`src/rtl/stage_sequencer_pkg.sv`:
```
// Shared definitions for the MUSA stage sequencer: state encodings,
// stage width and the default performance-counter width.
package musa_seq_pkg;

  localparam int STAGE_W   = 3;
  localparam int CNT_W_DEF = 32;

  typedef enum logic [STAGE_W-1:0] {
    S_FETCH     = 3'd0,
    S_DECODE    = 3'd1,
    S_EXECUTE   = 3'd2,
    S_MEMORY    = 3'd3,
    S_WRITEBACK = 3'd4,
    S_HALTED    = 3'd5
  } stage_e;

endpackage

```
`src/rtl/stage_sequencer_perf_cnt.sv`:
```
// Cycle and retired-instruction counters for the stage sequencer; both wrap
// modulo 2^CNT_W and are frozen while the core sits in HALTED.
module seq_perf_cnt
  import musa_seq_pkg::*;
#(
  parameter int CNT_W = CNT_W_DEF
) (
  input  logic               i_clk,
  input  logic               i_rst_n,
  input  logic [STAGE_W-1:0] i_stage,
  input  logic               i_halted,
  input  logic               i_pc_write,
  output logic [CNT_W-1:0]   o_cycle_cnt,
  output logic [CNT_W-1:0]   o_instret_cnt
);

  logic             w_in_halt;
  logic [CNT_W-1:0] r_cycle_cnt;
  logic [CNT_W-1:0] r_instret_cnt;

  // The pc_write that leaves HALTED is a resume, not a retirement.
  assign w_in_halt = i_halted | (i_stage == S_HALTED);

  always_ff @(posedge i_clk or negedge i_rst_n) begin
    if (!i_rst_n) begin
      r_cycle_cnt   <= '0;
      r_instret_cnt <= '0;
    end else begin
      if (!w_in_halt) begin
        r_cycle_cnt <= r_cycle_cnt + CNT_W'(1);
      end
      if (i_pc_write && !w_in_halt) begin
        r_instret_cnt <= r_instret_cnt + CNT_W'(1);
      end
    end
  end

  assign o_cycle_cnt   = r_cycle_cnt;
  assign o_instret_cnt = r_instret_cnt;

endmodule

```
`config.mk`:
```
export PLATFORM = asap7
export DESIGN_NAME = seq_perf_cnt
export DESIGN_NICKNAME = d
export VERILOG_FILES = /design/src/rtl/stage_sequencer_pkg.sv /design/src/rtl/stage_sequencer_perf_cnt.sv
export SDC_FILE = /design/constraint.sdc
export NUM_CORES = 1
export LEC_CHECK = 0
export BUFFER_PORTS_ARGS = -buffer_cell BUFx2_ASAP7_75t_R
export CAP_MARGIN = 10
export CORE_ASPECT_RATIO = 1.25
export CORE_UTILIZATION = 50
export CORNER = BC
export DETAILED_ROUTE_END_ITERATION = 12
export PLACE_DENSITY_LB_ADDON = 0.2
export SLEW_MARGIN = 20
export SYNTH_ARGS = -nofsm -noshare
export SYNTH_HDL_FRONTEND = slang
export SYNTH_SLANG_ARGS = --single-unit
```
`constraint.sdc`:
```
# times in ps, capacitances in fF
create_clock -name i_clk -period 190 [get_ports i_clk]
set_input_delay 0 -clock i_clk [delete_from_list [all_inputs] [get_ports i_clk]]
set_output_delay 0 -clock i_clk [all_outputs]
set_load 10 [all_outputs]
```
==> results.json, run 1 <==
{
  "cp_max_fo": 8,
  "utilization_pct": 72.27,
  "h-tree-depth": 3,
  "skew_ps": 2.671,
  "area_delta_synth_final_pct": 41.10,
  "rows": 40,
  "hold_end": "o_cycle_cnt[1]",
  "power_frac_clock_pct": 21.8,
  "antenna_cells": 0,
  "path_class": "reg2reg",
  "globalplace.congestion": 0.5500,
  "powerDensity_mw_per_mm2": 28920,
  "comb_power_share_pct": 47.7,
  "async_flop_share_pct": 100.0,
  "insertion_delay_ps": 46,
  "wire_per_inst_um": 1.496,
  "power_switching_share_pct": 41.03,
  "grt_pass1_wl_mm": 1.547,
  "violations": "negative setup slack",
  "hold_viol_final": 0,
  "required_ps": 222,
  "wl_um": 920,
  "via_per_inst": 5.748,
  "fin_area_um2": 68.28,
  "r2r_end": "o_cycle_cnt[24]",
  "die_h_um": 13.00,
  "fin_ws_ps": -16.75,
  "reg2regPathDepth": 6,
  "clock.fmax_mhz": 4837,
  "setup_viol": 40,
  "dpl_cell_area_um2": 63.93,
  "initial_utilization_pct": 51.22,
  "cp-end-kind": "flop",
  "drtIter0Drc": 89,
  "finalCriticalPeriod_ps": 206.7,
  "io_pins": 71,
  "dpl.hpwl_um": 702.2,
  "grt_pass1_vias": 3525,
  "rsz0062_at_grt": "yes",
  "avgSynthCellArea_um2": 0.1576,
  "crit_chain": "OR4x1 > OR5x1 > OR3x1 > BUFx6f > OR4x1 > XNOR2x2",
  "synth_compound_area_share_pct": 4.791,
  "ys_seq_area_share_pct": 50.14,
  "hold_depth": 4,
  "clockBufferDepth": 2,
  "cp-start-kind": "flop",
  "slew_violations": 0,
  "yosysTopAreaCell": "DFFASRHQNx1",
  "ys_warn_count": 1,
  "grt_use_total_pct": 8.668,
  "total_power_mw": 1.975,
  "hp-class": "in2reg",
  "drive_above_1_share_pct": 45.79,
  "grt-ovfl-total": 0,
  "p_seq_share_pct": 30.5,
  "fin_cells": 615,
  "synth_ff_type": "DFFASRHQNx1",
  "synth_top_area_share_pct": 50.14,
  "synth_comb_area_leader": "simple AND/OR/NAND/NOR gates",
  "cp_common_cell": "OR4x1",
  "synthSimpleGateAreaFrac_pct": 20.25,
  "p_switching_mw": 0.8102,
  "cap_violations": 0,
  "ys_ff_latch": 64,
  "clockRootBuffer": "BUFx4",
  "finalSetupTns_ps": -393.3,
  "cts_tree": "done",
  "r2r_slack_ps": -17,
  "ys_top_cells_by_count": "67 x INVx1, 64 x DFFASRHQNx1, 41 x XNOR2x2",
  "arrival_ps": 239,
  "leakagePower_nw": 37.54,
  "num_vias": 3535,
  "first_pass_iters": 3,
  "peakVddDrop_v": 0.008102,
  "cts_sinks": 64,
  "ys_types": 21,
  "timing.rr.start": "o_cycle_cnt[7]",
  "drtAntennaViolNets": 0,
  "nets": 537,
  "fin_crit_sh_pct": 108.8,
  "status": "finished, violations left",
  "worstHoldStart": "i_stage[2]",
  "port_buffers": 70,
  "syn_area_um2": 48.39,
  "yosysMostFrequentCell": "INVx1",
  "holdWs_ps": 2.514,
  "synth_fa_ha_area_share_pct": 0,
  "p_int_mw": 1.164,
  "n_fill_cell": 520,
  "critical_path.max_stage_delay_ps": 44,
  "placed_cells": 579,
  "slowest_stage": "DFFASRHQNx1",
  "die_area_um2": 140.4,
  "grt_start_max_net_pins": 31,
  "worstMarginPinSlew_ps": 98.94,
  "die_w_um": 10.80,
  "post_synth_inst_count": 307,
  "drc": 0,
  "synthTopCellsByArea": "DFFASRHQNx1 50%, XNOR2x2 14%, OR4x1 7.2%, INVx1 6.1%, OR3x1 4.9%",
  "synth_xor_area_share_pct": 16.84,
  "cts_inserted_buffers": 9,
  "post-place-ws_ps": -19.71,
  "relSlewSlack_pct": 69.08,
  "core_area_um2": 94.48,
  "path_clk_slew_ps": 16
}
[critical path: cells and delay by family (launching register included)]
family | cells | cell delay [ps]
AND/OR/NAND/NOR | 4 | 108
buffers and inverters | 1 | 19
XOR/XNOR | 1 | 22
flip-flops | 1 | 44
[worst max-delay path by stage]
stage	startpoint	endpoint	slack, ps	cells past startpoint
finish	o_cycle_cnt[7]	o_cycle_cnt[24]	-17	6
CTS	o_cycle_cnt[7]	o_cycle_cnt[31]	-17	6
global route	o_cycle_cnt[7]	o_cycle_cnt[24]	-21	6
floorplan	o_instret_cnt[5]	o_instret_cnt[29]	-25	6
detailed placement	o_instret_cnt[5]	o_instret_cnt[12]	-20	6
global placement	o_instret_cnt[5]	o_instret_cnt[12]	-17	6
[power groups by stage]
stage	sequential [mW]	combinational, mW	clock, mW
2_1_floorplan	0.652	0.593	0
4_1_cts	0.603	0.931	0.432
3_3_place_gp	0.610	0.904	0
6_report	0.602	0.942	0.431
3_5_place_dp	0.613	0.910	0
5_1_grt	0.607	0.973	0.450
[what timing repair did]
action,in CTS,in global routing
setup endpoints to repair,35,44
setup buffers,5,6
hold buffers,10,1
endpoints found under the hold margin,33,7
pin swaps,19,13
gates resized for setup,11,2
[cell families (layout without fill, tap and decap cells)]
group	Yosys count	after routing
xor+xnor	50	50
compound gates	18	18
simple gates	99	99
flops	64	64
buf+inv	75	240
other cells	1	64
[layout make-up]
type                            count  area (um2)  area share, %
Inverter                           67       2.931          4.292
Tap cell                           80       2.333          3.417
Clock buffer                       15       1.925          2.819
Sequential cell                    64       24.26          35.53
Multi-Input combinational cell    167       21.00          30.75
Tie cell                           64       2.799          4.100
Clock inverter                      1     0.07290         0.1068
Timing Repair Buffer              157       12.96          18.98
[cell usage in the layout, fill, tap and decap left out, types with 9 or more instances in the layout]
| master | synthesis | routed |
|---|---|---|
| TIEHIx1 | 1 | 64 |
| DFFASRHQNx1 | 64 | 64 |
| XNOR2x2 | 41 | 41 |
| INVx1 | 67 | 67 |
| OR5x1 | 12 | 12 |
| OR4x1 | 34 | 33 |
| OR3x1 | 27 | 25 |
| BUFx3 | 1 | 69 |
| XNOR2x1 | 9 | 9 |
| BUFx4 | 0 | 9 |
| BUFx2 | 3 | 82 |
[layer usage]
layer,vias up,GRT usage [%],wire (um)
M4,47,2.759,84
M7,-,0,0
M1,1373,-,-
M3,191,18.06,478
M6,0,0,0
M5,0,4.022,40
M2,1924,17.78,316
[state kept, by name (all words and copies together), names as in the netlist]
signal / cells
o_cycle_cnt: 32
o_instret_cnt: 32
Power figures use the tool's default switching activity.
==> inputs of run 2 (changes only) <==
--- a/config.mk
+++ b/config.mk
@@ -6,4 +6,5 @@
 export NUM_CORES = 1
 export LEC_CHECK = 0
+export ABC_AREA = 1
 export BUFFER_PORTS_ARGS = -buffer_cell BUFx2_ASAP7_75t_R
 export CAP_MARGIN = 10
--- a/constraint.sdc
+++ b/constraint.sdc
@@ -3,3 +3,3 @@
 set_input_delay 0 -clock i_clk [delete_from_list [all_inputs] [get_ports i_clk]]
 set_output_delay 0 -clock i_clk [all_outputs]
-set_load 10 [all_outputs]
+set_load 5 [all_outputs]
==> run 2 against run 1 <==
Against the previous run: the flow now finishes without violations; global-route usage up 0.22 points; total power shrank 9.7%; clock skew up 0.65 ps; critical path type unchanged; critical path depth grew 1.
==> results.json, run 2 <==
{
  "status": "complete, no violations",
  "power_switching_share_pct": 42.04,
  "synth_fa_ha_area_share_pct": 0,
  "holdWs_ps": 5.297,
  "cp-start-kind": "flop",
  "drtIter0Drc": 38,
  "grt_use_total_pct": 8.886,
  "antenna_cells": 0,
  "mostFrequentLayoutCell": "NOR2x1",
  "synthTopCellsByArea": "DFFASRHQNx1 40%, NOR2x1 14%, XOR2x2 9.7%, NAND2x1 9.4%, INVx1 5.2%",
  "ys_seq_area_share_pct": 39.63,
  "drtAntennaViolNets": 0,
  "comb_power_share_pct": 45.7,
  "clock.fmax_mhz": 5388,
  "dpl_cell_area_um2": 72.78,
  "ys_top_cells_by_count": "95 x NOR2x1, 73 x INVx1, 66 x NAND2x1",
  "post_synth_inst_count": 447,
  "slowest_stage": "DFFASRHQNx1",
  "yosysMostFrequentCell": "NOR2x1",
  "powerDensity_mw_per_mm2": 23290,
  "h-tree-depth": 3,
  "p_switching_mw": 0.7495,
  "ys_warn_count": 1,
  "peakVddDrop_v": 0.009113,
  "power_frac_clock_pct": 20.9,
  "core_area_um2": 119.4,
  "finalSetupTns_ps": 0,
  "clockBufferDepth": 2,
  "leakagePower_nw": 41.28,
  "setup_viol": 0,
  "clockRootBuffer": "BUFx4",
  "die_w_um": 11.90,
  "fin_area_um2": 76.53,
  "io_pins": 71,
  "crit_chain": "NOR2x2 > NAND2x2 > NOR2x2 > NAND2x2 > NOR2x2 > AND2x2 > NOR2x2",
  "die_area_um2": 171.0,
  "ys_types": 24,
  "cp-end-kind": "flop",
  "synthSimpleGateAreaFrac_pct": 38.18,
  "grt_pass1_vias": 4052,
  "grt_start_max_net_pins": 29,
  "ys_ff_latch": 64,
  "synth_comb_area_leader": "simple AND/OR/NAND/NOR gates",
  "cap_violations": 0,
  "cts_sinks": 64,
  "p_int_mw": 1.033,
  "synth_compound_area_share_pct": 4.144,
  "nets": 635,
  "first_pass_iters": 2,
  "relSlewSlack_pct": 75.47,
  "hold_viol_final": 0,
  "die_h_um": 14.37,
  "dpl.hpwl_um": 976.1,
  "initial_utilization_pct": 51.27,
  "arrival_ps": 218,
  "hp-class": "in2reg",
  "wl_mm": 1.188,
  "finalCriticalPeriod_ps": 185.6,
  "avgSynthCellArea_um2": 0.1370,
  "worstMarginPinSlew_ps": 78.51,
  "cpLargestDelayFamily": "simple AND/OR/NAND/NOR gates",
  "drive_above_1_share_pct": 34.34,
  "cp_max_fo": 5,
  "drc": 0,
  "crit_buf_inv": 0,
  "cts_tree": "done",
  "cts_inserted_buffers": 9,
  "port_buffers": 70,
  "area_delta_synth_final_pct": 25.01,
  "cp_common_cell": "NOR2x2",
  "fin_crit_sh_pct": 97.69,
  "rows": 45,
  "path_clk_slew_ps": 17,
  "rsz0062_at_grt": "yes",
  "n_fill_cell": 691,
  "num_vias": 4023,
  "skew_ps": 3.321,
  "multi_input_area_um2": 33.42,
  "grt_pass1_wl_mm": 1.911,
  "path_class": "reg2reg",
  "synth_top_area_share_pct": 39.63,
  "globalplace.congestion": 0.5345,
  "final_cell_mix": "95 x NOR2x1, 83 x BUFx2, 73 x INVx1",
  "yosysTopAreaCell": "DFFASRHQNx1",
  "register_area_um2": 24.26,
  "p_seq_share_pct": 33.3,
  "required_ps": 222,
  "slew_violations": 0,
  "grt-ovfl-total": 0,
  "via_per_inst": 5.572,
  "critical_path.max_stage_delay_ps": 50,
  "synth_ff_type": "DFFASRHQNx1",
  "synth_xor_area_share_pct": 11.98,
  "async_flop_share_pct": 100.0,
  "insertion_delay_ps": 46,
  "syn_area_um2": 61.22,
  "wire_per_inst_um": 1.645
}
run 2: logic make-up (layout without fill, tap and decap cells):
group,count (synthesis),after routing
AO/OA/AOI/OAI,22,22
XOR/XNOR,45,45
buffers and inverters,78,200
flip-flops,64,64
AND/OR/NAND/NOR,237,237
other,1,64
run 2: power by group through the flow:
stage / Combinational (mW) / Sequential, mW / Clock [mW]
finish: 0.816 / 0.595 / 0.373
floorplan: 0.536 / 0.627 / 0
CTS: 0.779 / 0.599 / 0.378
global route: 0.847 / 0.600 / 0.393
global placement: 0.757 / 0.609 / 0
detailed placement: 0.762 / 0.611 / 0
run 2: repair_timing:
item / 4_1_cts / 5_1_grt
hold buffers: 11 / 0
setup buffers: 1 / 12
resized for setup: 0 / 3
endpoints found under the hold margin: 39 / 0
endpoints found under the setup margin: 2 / 16
pin swaps: 0 / 6
run 2: per-stage QoR:
step | total power, mW | utilization (%) | cells | setup WS (ps)
after floorplan | 1.163 | - | 510 | 9.995
after global placement | 1.366 | 60.95 | 683 | 6.172
after detailed placement | 1.373 | 60.95 | 683 | 2.550
after CTS | 1.757 | 63.06 | 710 | 0.7663
after global routing | 1.840 | 64.09 | 722 | -0.9648
final | 1.783 | 64.09 | 722 | 4.397
run 2: path summary, 6_finish.rpt:
check                             startpoint                end  slack [ps]  cells after the start
max                           o_cycle_cnt[2]    o_cycle_cnt[19]           4                      7
min                               i_pc_write   o_instret_cnt[0]           5                      4
max reg2reg                   o_cycle_cnt[2]    o_cycle_cnt[19]           4                      7
min reg2reg                o_instret_cnt[31]  o_instret_cnt[31]          42                      1
max in group asynchronous            i_rst_n  o_instret_cnt[13]         157                      5
min in group asynchronous            i_rst_n     o_cycle_cnt[5]           6                      5
run 2: final cells by class:
class,count,share of cell area [%]
Multi-Input combinational cell,304,43.67
Sequential cell,64,31.70
Timing Repair Buffer,109,10.99
Inverter,76,4.420
Tie cell,64,3.658
Tap cell,90,3.429
Clock buffer,13,1.924
Clock inverter,2,0.2096
run 2: worst register-to-register path, delay by kind of cell (launching register included):
family / cells / stage delay [ps]
and+or+nand+nor: 7 / 121
DFF: 1 / 50
run 2: per-layer routing:
layer  wire length [um]  vias up  GRT usage [%]
M6                    0        0              0
M2                  393     2205          17.43
M5                   38        0          2.821
M3                  671      171          20.17
M4                   84       47          2.448
M7                    0        -              0
M1                    -     1600              -
==> inputs of run 3 (changes only) <==
BUFFER_PORTS_ARGS = -buffer_cell BUFx4_ASAP7_75t_R   (was -buffer_cell BUFx2_ASAP7_75t_R)
CORE_UTILIZATION = 53   (was 50)
==> run 3 against run 2 <==
Against the previous run: maximum frequency is 0.61% higher; highest routed layer unchanged; cell count decreased by 0.69%; register-to-register slack is essentially flat.
==> results.json, run 3 (synthesized netlist as in run 2, its figures left out) <==
{
  "n_fill_cell": 634,
  "globalplace.congestion": 0.5289,
  "peakVddDrop_v": 0.009051,
  "drive_above_1_share_pct": 33.86,
  "grt-ovfl-total": 0,
  "io_pins": 71,
  "die_area_um2": 162.7,
  "worstHoldStart": "i_stage[2]",
  "wire_per_inst_um": 1.635,
  "cts_sinks": 64,
  "die_h_um": 14.02,
  "via_per_inst": 5.735,
  "finalCriticalPeriod_ps": 184.5,
  "area_delta_synth_final_pct": 27.96,
  "grt_use_total_pct": 9.218,
  "mostFrequentLayoutCell": "NOR2x1",
  "final_cell_mix": "95 x NOR2x1, 79 x BUFx4, 73 x INVx1",
  "drc": 0,
  "utilization_pct": 68.99,
  "finalSetupTns_ps": 0,
  "fin_crit_sh_pct": 97.09,
  "port_buffers": 70,
  "h-tree-depth": 3,
  "hold_depth": 5,
  "clockBufferDepth": 2,
  "num_vias": 4112,
  "hold_viol_final": 0,
  "grt_pass1_vias": 3991,
  "dpl.hpwl_um": 926.7,
  "fin_area_um2": 78.34,
  "path_class": "reg2reg",
  "nets": 631,
  "grt_start_max_net_pins": 65,
  "critical_path.max_stage_delay_ps": 53,
  "placed_cells": 681,
  "r2r_slack_ps": 6,
  "post-place-ws_ps": 4.101,
  "clockRootBuffer": "BUFx4",
  "timing.rr.start": "o_cycle_cnt[8]",
  "slew_violations": 0,
  "hold_end": "o_instret_cnt[2]",
  "die_w_um": 11.61,
  "register_area_um2": 24.26,
  "worstMarginPinSlew_ps": 219.9,
  "antenna_cells": 0,
  "clock.fmax_mhz": 5421,
  "slowest_stage": "DFFASRHQNx1",
  "total_power_mw": 1.842,
  "core_area_um2": 113.5,
  "cap_violations": 0,
  "leakagePower_nw": 44.72,
  "insertion_delay_ps": 47,
  "grt_pass1_wl_mm": 1.895,
  "arrival_ps": 219,
  "drtIter0Drc": 36,
  "drtAntennaViolNets": 0,
  "skew_ps": 3.148,
  "hp-class": "in2reg",
  "initial_utilization_pct": 53.92,
  "holdWs_ps": 2.886,
  "wl_mm": 1.172,
  "fin_ws_ps": 5.523,
  "multi_input_area_um2": 33.36,
  "reg2regPathDepth": 6,
  "required_ps": 225,
  "r2r_end": "o_cycle_cnt[31]",
  "cp-start-kind": "flop",
  "dpl_cell_area_um2": 74.77,
  "cp_max_fo": 4,
  "cp-end-kind": "flop",
  "crit_chain": "NOR2x1 > NAND2x1 > NOR2x1 > NAND2x1 > NOR3x1 > XOR2x2",
  "powerDensity_mw_per_mm2": 23520,
  "first_pass_iters": 4,
  "setup_viol": 0,
  "cts_inserted_buffers": 9,
  "relSlewSlack_pct": 31.27,
  "cts_tree": "done",
  "fin_cells": 717,
  "path_clk_slew_ps": 16,
  "rows": 44,
  "status": "complete, no violations"
}
## run 3: cell count changes in the layout (fill, tap and decap cells not counted), sizes merged
cell | before | now
BUF | 122 | 117
INV | 78 | 80
## run 3: cell type report
class	count	share of cell area (%)
multi-input combinational	304	42.58
inverter	76	4.318
timing repair buffer	105	13.08
sequential	64	30.97
clock buffer	12	1.787
tie	64	3.573
clock inverter	4	0.4095
tap	88	3.276
## run 3: timing repair
action	4_1_cts	5_1_grt
hold buffers	4	1
gates resized for setup	0	2
setup endpoints to repair	0	16
endpoints found under the hold margin	67	2
setup buffers	0	15
## run 3: how the worst max path moves through the flow
stage	from	slack [ps]	to	depth (start not counted)
CTS	o_instret_cnt[2]	0.8	o_instret_cnt[25]	6
finish	o_cycle_cnt[8]	6	o_cycle_cnt[31]	6
global placement	o_instret_cnt[2]	7	o_instret_cnt[25]	6
detailed placement	o_instret_cnt[2]	4	o_instret_cnt[25]	6
global route	o_instret_cnt[6]	-0.4	o_instret_cnt[23]	8
floorplan	o_cycle_cnt[8]	10	o_cycle_cnt[23]	6
## run 3: worst max-delay path: cells and delay by family, from the launching register on
kind / cells / cell delay, ps
AND/OR/NAND/NOR: 5 / 91
flip-flops: 1 / 53
XOR/XNOR: 1 / 27
## run 3: layer usage
layer	vias to the layer above	GRT usage [%]	routed length, um
M6	0	0	0
M4	51	2.406	72
M2	2270	17.94	399
M5	0	3.724	47
M7	-	0	0
M1	1592	-	-
M3	199	20.59	652
## run 3: power by group
part	switching (mW)	internal, mW
clock network	0.199	0.190
logic	0.471	0.387
registers	0.0916	0.503
